--- config.mk ---
export PLATFORM = asap7
export DESIGN_NAME = uart_rx
export DESIGN_NICKNAME = d
export VERILOG_FILES = /design/src/rtl/uart_rx.sv
export SDC_FILE = /design/constraint.sdc
export NUM_CORES = 1
export LEC_CHECK = 0
export BUFFER_PORTS_ARGS = -buffer_cell BUFx2_ASAP7_75t_R
export CORE_MARGIN = 1.2
export CORE_UTILIZATION = 53
export CORNER = BC
export CTS_CLUSTER_SIZE = 12
export DETAILED_ROUTE_END_ITERATION = 10
export GPL_TIMING_DRIVEN = 0
export PLACE_DENSITY_LB_ADDON = 0.12
export SLEW_MARGIN = 20
export SYNTH_ARGS = -nofsm -noshare
export SYNTH_HDL_FRONTEND = slang
export SYNTH_SLANG_ARGS = --single-unit
--- constraint.sdc ---
# times in ps, capacitances in fF
create_clock -name clk -period 230 [get_ports clk]
set_clock_uncertainty 15 [all_clocks]
set_input_delay 34.5 -clock clk [delete_from_list [all_inputs] [get_ports clk]]
set_output_delay 34.5 -clock clk [all_outputs]
set_load 2 [all_outputs]
--- src/rtl/uart_rx.sv ---
// uart_rx: 8N1 receiver driven by an OSR-times oversample tick.
// Deserialises rxd into a holding register with ready/ack handshake and
// sticky overrun / framing-error flags. All outputs are registered.
module uart_rx #(
   parameter int unsigned OSR = 8
) (
   input  logic       clk,
   input  logic       n_reset,
   input  logic       tick,
   input  logic       rxd,
   output logic [7:0] rx_data,
   output logic       rx_ready,
   input  logic       rx_ack,
   output logic       overrun,
   output logic       frame_err,
   output logic       busy
);

   localparam int unsigned  TW    = (OSR > 2) ? $clog2(OSR) : 1;
   localparam logic [TW-1:0] T_MID = TW'(OSR / 2 - 1);
   localparam logic [TW-1:0] T_END = TW'(OSR - 1);

   typedef enum logic [2:0] {
      ST_IDLE,
      ST_START,
      ST_DATA,
      ST_STOP,
      ST_WAIT
   } state_t;

   state_t        state_q,     state_d;
   logic          sync1_q,     sync1_d;
   logic          rxs_q,       rxs_d;
   logic [TW-1:0] tcnt_q,      tcnt_d;
   logic [2:0]    bcnt_q,      bcnt_d;
   logic [7:0]    sr_q,        sr_d;
   logic [7:0]    rx_data_q,   rx_data_d;
   logic          rx_ready_q,  rx_ready_d;
   logic          overrun_q,   overrun_d;
   logic          frame_err_q, frame_err_d;
   logic          busy_q,      busy_d;

   // Next-state: synchroniser, bit timing FSM, handshake and commit
   always_comb begin
      state_d     = state_q;
      tcnt_d      = tcnt_q;
      bcnt_d      = bcnt_q;
      sr_d        = sr_q;
      rx_data_d   = rx_data_q;
      rx_ready_d  = rx_ready_q;
      overrun_d   = overrun_q;
      frame_err_d = frame_err_q;
      sync1_d     = rxd;
      rxs_d       = sync1_q;

      // Ack is applied before any commit in the same cycle, so a
      // simultaneous ack + commit leaves rx_ready set without overrun.
      if (rx_ack) begin
         frame_err_d = 1'b0;
         if (rx_ready_q) begin
            rx_ready_d = 1'b0;
            overrun_d  = 1'b0;
         end
      end

      if (tick) begin
         case (state_q)
            ST_IDLE: begin
               if (!rxs_q) begin
                  tcnt_d  = '0;
                  state_d = ST_START;
               end
            end
            ST_START: begin
               if (tcnt_q == T_MID) begin
                  if (rxs_q) begin
                     state_d = ST_IDLE;
                  end else begin
                     tcnt_d  = '0;
                     bcnt_d  = '0;
                     state_d = ST_DATA;
                  end
               end else begin
                  tcnt_d = tcnt_q + 1'b1;
               end
            end
            ST_DATA: begin
               if (tcnt_q == T_END) begin
                  tcnt_d = '0;
                  sr_d   = {rxs_q, sr_q[7:1]};
                  if (bcnt_q == 3'd7) begin
                     state_d = ST_STOP;
                  end else begin
                     bcnt_d = bcnt_q + 1'b1;
                  end
               end else begin
                  tcnt_d = tcnt_q + 1'b1;
               end
            end
            ST_STOP: begin
               if (tcnt_q == T_END) begin
                  tcnt_d = '0;
                  if (rxs_q) begin
                     rx_data_d  = sr_q;
                     rx_ready_d = 1'b1;
                     if (rx_ready_q && !rx_ack) begin
                        overrun_d = 1'b1;
                     end
                     state_d = ST_IDLE;
                  end else begin
                     frame_err_d = 1'b1;
                     state_d     = ST_WAIT;
                  end
               end else begin
                  tcnt_d = tcnt_q + 1'b1;
               end
            end
            ST_WAIT: begin
               if (rxs_q) begin
                  state_d = ST_IDLE;
               end
            end
            default: state_d = ST_IDLE;
         endcase
      end

      busy_d = (state_d != ST_IDLE);
   end

   // All state registers with asynchronous active-low reset
   always_ff @(posedge clk or negedge n_reset) begin
      if (!n_reset) begin
         state_q     <= ST_IDLE;
         sync1_q     <= 1'b1;
         rxs_q       <= 1'b1;
         tcnt_q      <= '0;
         bcnt_q      <= '0;
         sr_q        <= '0;
         rx_data_q   <= '0;
         rx_ready_q  <= 1'b0;
         overrun_q   <= 1'b0;
         frame_err_q <= 1'b0;
         busy_q      <= 1'b0;
      end else begin
         state_q     <= state_d;
         sync1_q     <= sync1_d;
         rxs_q       <= rxs_d;
         tcnt_q      <= tcnt_d;
         bcnt_q      <= bcnt_d;
         sr_q        <= sr_d;
         rx_data_q   <= rx_data_d;
         rx_ready_q  <= rx_ready_d;
         overrun_q   <= overrun_d;
         frame_err_q <= frame_err_d;
         busy_q      <= busy_d;
      end
   end

   assign rx_data   = rx_data_q;
   assign rx_ready  = rx_ready_q;
   assign overrun   = overrun_q;
   assign frame_err = frame_err_q;
   assign busy      = busy_q;

endmodule

== Word level (Yosys, flattened, before mapping) ==
Cells that the tools add are included.

* Output and inout port bits: 12
* Register bits after elaboration: 31
* Logic and storage cells: 71

* Multiplexer cells: 36
* $add $sub $neg: 2
* Reduce and logical (&&, ||, !) cells: 11
* Eq/ne operators: 11

{| class="wikitable"
|+ Operators with widths
! operator !! number
|-
| 2-to-1 mux 3 bit || 15
|-
| 2-to-1 mux 1 bit || 17
|-
| one-hot mux 3 bit (5 select lines) || 1
|-
| equality test 3 x 2 -> 1 bit, second input constant || 3
|-
| equality test 3 bit, second input constant || 3
|-
| one-hot mux 3 bit (3 select lines) || 1
|-
| inequality test 2 bit, second input constant || 4
|-
| adder 3 x 1 -> 3 bit, second input constant || 2
|-
| one-hot mux 3 bit (2 select lines) || 1
|-
| AND reduction 6 bit || 1
|-
| nonzero test 3 bit || 2
|-
| AND reduction 4 bit || 1
|-
| equality test 3 x 1 -> 1 bit, second input constant || 1
|-
| logical NOT 3 bit || 1
|-
| AND reduction 3 bit || 1
|-
| 2-to-1 mux 2 bit || 1
|-
| AND reduction 2 bit || 1
|-
| nonzero test 2 bit || 1
|-
| OR reduction 2 bit || 1
|-
| logical AND 1 bit || 1
|-
| logical NOT 1 bit || 1
|}

== Depth between registers and ports, before layout ==
* Word-level depth: 7
* Mapped depth: 8
* Depth with buffers taken out: 5

== Worst setup path before layout ==
Ideal clock, no wire load.

* Path type: register to register
* Start point: register tcnt_q[1]
* End point: register rx_data_q[7], in the netlist rx_data[7]
* Clock period less this slack: 223.4 ps
* Arrival time: 193.8 ps
* Cell stages (with the launch flop): 8
* Setup slack: 6.6 ps
* Required time: 200.4 ps
* Path buffers: 2
* Library setup time: 14.6 ps
* Cell sequence: DFFASRHQNx1 -> OR3x2 -> OR4x2 -> OR2x2 -> BUFx6f -> BUFx12f -> NAND2x2 -> OA21x2

* Word-level cells in the longest chain between the ends: 2

{| class="wikitable"
|+ Ends and longest elaborated chain
! element !! RTL line !! source
|-
| start, declared || 34 || <nowiki>logic [TW-1:0] tcnt_q, tcnt_d;</nowiki>
|-
| start signal, assigned || 148 || <nowiki>tcnt_q <= tcnt_d;</nowiki>
|-
| equality test 3 bit || 101 || <nowiki>if (tcnt_q == T_END) begin</nowiki>
|-
| AND reduction 4 bit (no line) || - ||
|-
| end signal, assigned || 151 || <nowiki>rx_data_q <= rx_data_d;</nowiki>
|-
| end, declared || 37 || <nowiki>logic [7:0] rx_data_q, rx_data_d;</nowiki>
|}

Every way passes these cells.
A chain may end at the register's enable or synchronous reset.

== Worst setup path after layout ==
* Start point: register tcnt_q[0]
* End point: register rx_data_q[7], in the netlist rx_data[7]

Same word-level chain as after synthesis.

==> summary.md <==
| Metric | Value |
|---|---|
| Clock Latency Late Sink | 37 ps |
| Pwr dens | 30,900 nW/um^2 |
| Yosys top cell area share | 0.500 |
| Post-synth top flop | DFFASRHQNx1 |
| Netlist cell types | 32 |
| Core Box Area | 42.7 um^2 |
| Min-delay src | rxd |
| Reg2Reg Depth | 7 |
| Reg2reg start | tcnt_q[0]$_DFFE_PN0P_ |
| Leak Pwr | 0.0146 uW |
| Worst hold path stage count | 3 |
| Comb power frac | 0.462 |
| Drt wl/cell | 1.38 um |
| Total power | 891 uW |
| Slew Limit Headroom | 0.683 |
| Required time of the critical path | 240 ps |
| Die area | 82.1 um^2 |
| Largest net degree at the start of global routing | 32 |
| M3 routed WL | 205 um |
| Internal power | 570 uW |
| FMAX | 4.50 GHz |
| Routed wl M4 | 28 um |
| P_sw | 321 uW |
| Fin util | 0.675 |
| Vias in the first global route | 1,556 |
| Layout cell share with drive strength beyond 1 | 0.348 |
| Setup CP Type | flip-flop to flip-flop |
| DR vias | 1,575 |
| Initial Utilization | 0.551 |
| Commonest cells post-synth | INVx1 (32), DFFASRHQNx1 (31), NAND2x1 (22), OA21x2 (22), AND2x2 (6) |
| # DRC | 0 |
| Most frequent cell after synthesis | INVx1 |
| Seq. cell area | 11.8 um^2 |
| Synth area leader | DFFASRHQNx1 |
| Count of warnings emitted by yosys | 1 |
| Tightest Hold Check Type | input pin to flip-flop |
| Sequential area share after synthesis | 0.500 |
| Fin. max-slew vios | 0 |
| Setup crit start kind | flip-flop |
| Dpl hpwl | 275 um |
| CTS Buffer Depth | 2 |
| Reg clk slew, reported paths | 22 ps |
| Post-route minimum period | 222 ps |
| Critical-path maximum fanout | 10 |
| PnR worst setup slack | 7.76 ps |
| CP Capture Type | flip-flop |
| First-pass GRT wire length | 670 um |
| Max_cap viols | 0 |
| Mapped Area | 23.5 um^2 |
| Avg Inst Size Synth | 0.142 um^2 |
| Final nets | 231 |
| Area grow syn2layout | 22.6% |
| Placed Area | 27.4 um^2 |
| Setup tns final | 0 ps |
| Global Route Usage Sum | 0.0644 |
| Non-Filler Cell Area, Final | 28.8 um^2 |
| Top Ports | 17 |
| Final setup viols | 0 |
| # fillers | 240 |
| #FFs+latches synth | 31 |
| Num CTS Buffers | 5 |
| Pre-CTS setup slack | -2.24 ps |
| Detail Route Antenna Nets | 0 |
| Synth area leaders | DFFASRHQNx1 (50%), OA21x2 (9.6%), NAND2x1 (8.2%), INVx1 (6.0%), AND2x2 (2.2%) |
| H-tree Lvls | 2 |
| Status | finished clean |
| CP startpoint | tcnt_q[0]$_DFFE_PN0P_ |
| Row count | 24 |
| Initial drt markers | 25 |
| Ant diodes | 0 |
| Drt pass-1 iters | 3 |
| Die H | 9.06 um |
| DRT M2 WL | 138 um |
| Reg power frac | 0.382 |
| Worst IR Drop VDD | 0.00490 V |
| Hold Vio Cnt, Final | 0 |
| TritonCTS clock tree | built |
| Chip width | 9.06 um |
| Routed WL | 379 um |
| Multi-input logic area | 9.49 um^2 |
| Fin crit share | 0.966 |
| Arr. time, crit path | 232 ps |
| Post-Syn Instances | 165 |
| Async set-reset flop share out of synthesis | 1.00 |
| Switching Fraction | 0.360 |
| Gpl congestion | 0.508 |
| CTS Root Cell | BUFx2 |
| TritonCTS sink count | 31 |
| RSZ-0062 raised after global routing | false |
| Worst slew pin tran | 101 ps |
| Clk network pwr share | 0.156 |
| I/O Buffers | 16 |
| GR Overflow Total | 0 |
| DR vias/cell | 5.73 |
==> repair_timing <==
item | CTS | global route
resized for setup | 0 | 1
setup buffers | 3 | 0
hold buffers | 4 | 1
setup endpoints to repair | 1 | 1
endpoints found under the hold margin | 30 | 1
==> per-layer routing <==
layer / part of all wire / up-vias / global-route usage
M1: - / 621 / -
M2: 0.36 / 874 / 0.131
M3: 0.54 / 67 / 0.137
M4: 0.074 / 13 / 0.0216
M5: 0.018 / 0 / 0.0220
M6: 0 / 0 / 0
M7: 0 / - / 0
==> cell type report <==
cell class,count,share of cell area
Tap cell,48,0.0486
Clock inverter,1,0.00303
Sequential cell,31,0.408
Inverter,33,0.0506
Tie cell,31,0.0470
Timing Repair Buffer,24,0.0622
Multi-Input combinational cell,93,0.329
Buffer,7,0.0283
Clock buffer,7,0.0233
==> path summary, 6_finish.rpt <==
path,to,slack [ps]
hold reg to reg,rxs_q$_DFF_PN1_,14
setup / recovery,rx_data[7]$_DFFE_PN0P_,8
hold / removal,rxs_d$_DFF_PN1_,3
min in group asynchronous,rx_data[0]$_DFFE_PN0P_,7
setup reg to reg,rx_data[7]$_DFFE_PN0P_,8
max in group asynchronous,rxs_d$_DFF_PN1_,144
==> sequential cells by signal, summed over array words and instances, names as in the netlist, 3 cells and up <==
name and count:
bcnt_q 3, state_q 3, sr_q 8, tcnt_q 3, rx_data 8
==> metrics by stage <==
step | hold WS, ps | cells
2_1_floorplan | -6.29 | 195
3_3_place_gp | 16.3 | 259
3_5_place_dp | 16.7 | 259
4_1_cts | 0.547 | 274
5_1_grt | 0.714 | 275
6_report | 2.85 | 275
==> power by group through the flow <==
stage | sequential [uW] | combinational (uW) | clock, uW
6_report | 340 | 411 | 139
5_1_grt | 346 | 432 | 147
4_1_cts | 341 | 410 | 141
3_5_place_dp | 358 | 380 | 0
3_3_place_gp | 356 | 375 | 0
2_1_floorplan | 352 | 318 | 0
==> logic make-up after synthesis <==
| kind of cell | after synthesis | share of synthesized area |
|---|---|---|
| compound gates | 42 | 0.198 |
| other cells | 1 | 0.00186 |
| flops | 31 | 0.500 |
| simple gates | 50 | 0.197 |
| xor+xnor | 1 | 0.00682 |
| buf+inv | 40 | 0.0968 |
==> layout by cell type (no fill, tap or decap), types with 5 or more instances in the layout <==
| cell | instances |
|---|---|
| OA21x2 | 22 |
| BUFx3 | 6 |
| AND2x2 | 6 |
| AO21x1 | 5 |
| BUFx2 | 29 |
| TIEHIx1 | 31 |
| DFFASRHQNx1 | 31 |
| AND3x1 | 5 |
| INVx1 | 32 |
| OR3x1 | 5 |
| NAND2x1 | 21 |
==> critical path: stages (launching register included) <==
cell and delay (ps):
DFFASRHQNx1 46, OR3x2 31, OR4x2 37, OR2x2 20, BUFx6f 17, BUFx12f 17
NAND2x2 7, OA21x2 16
Power figures use the tool's default switching activity.
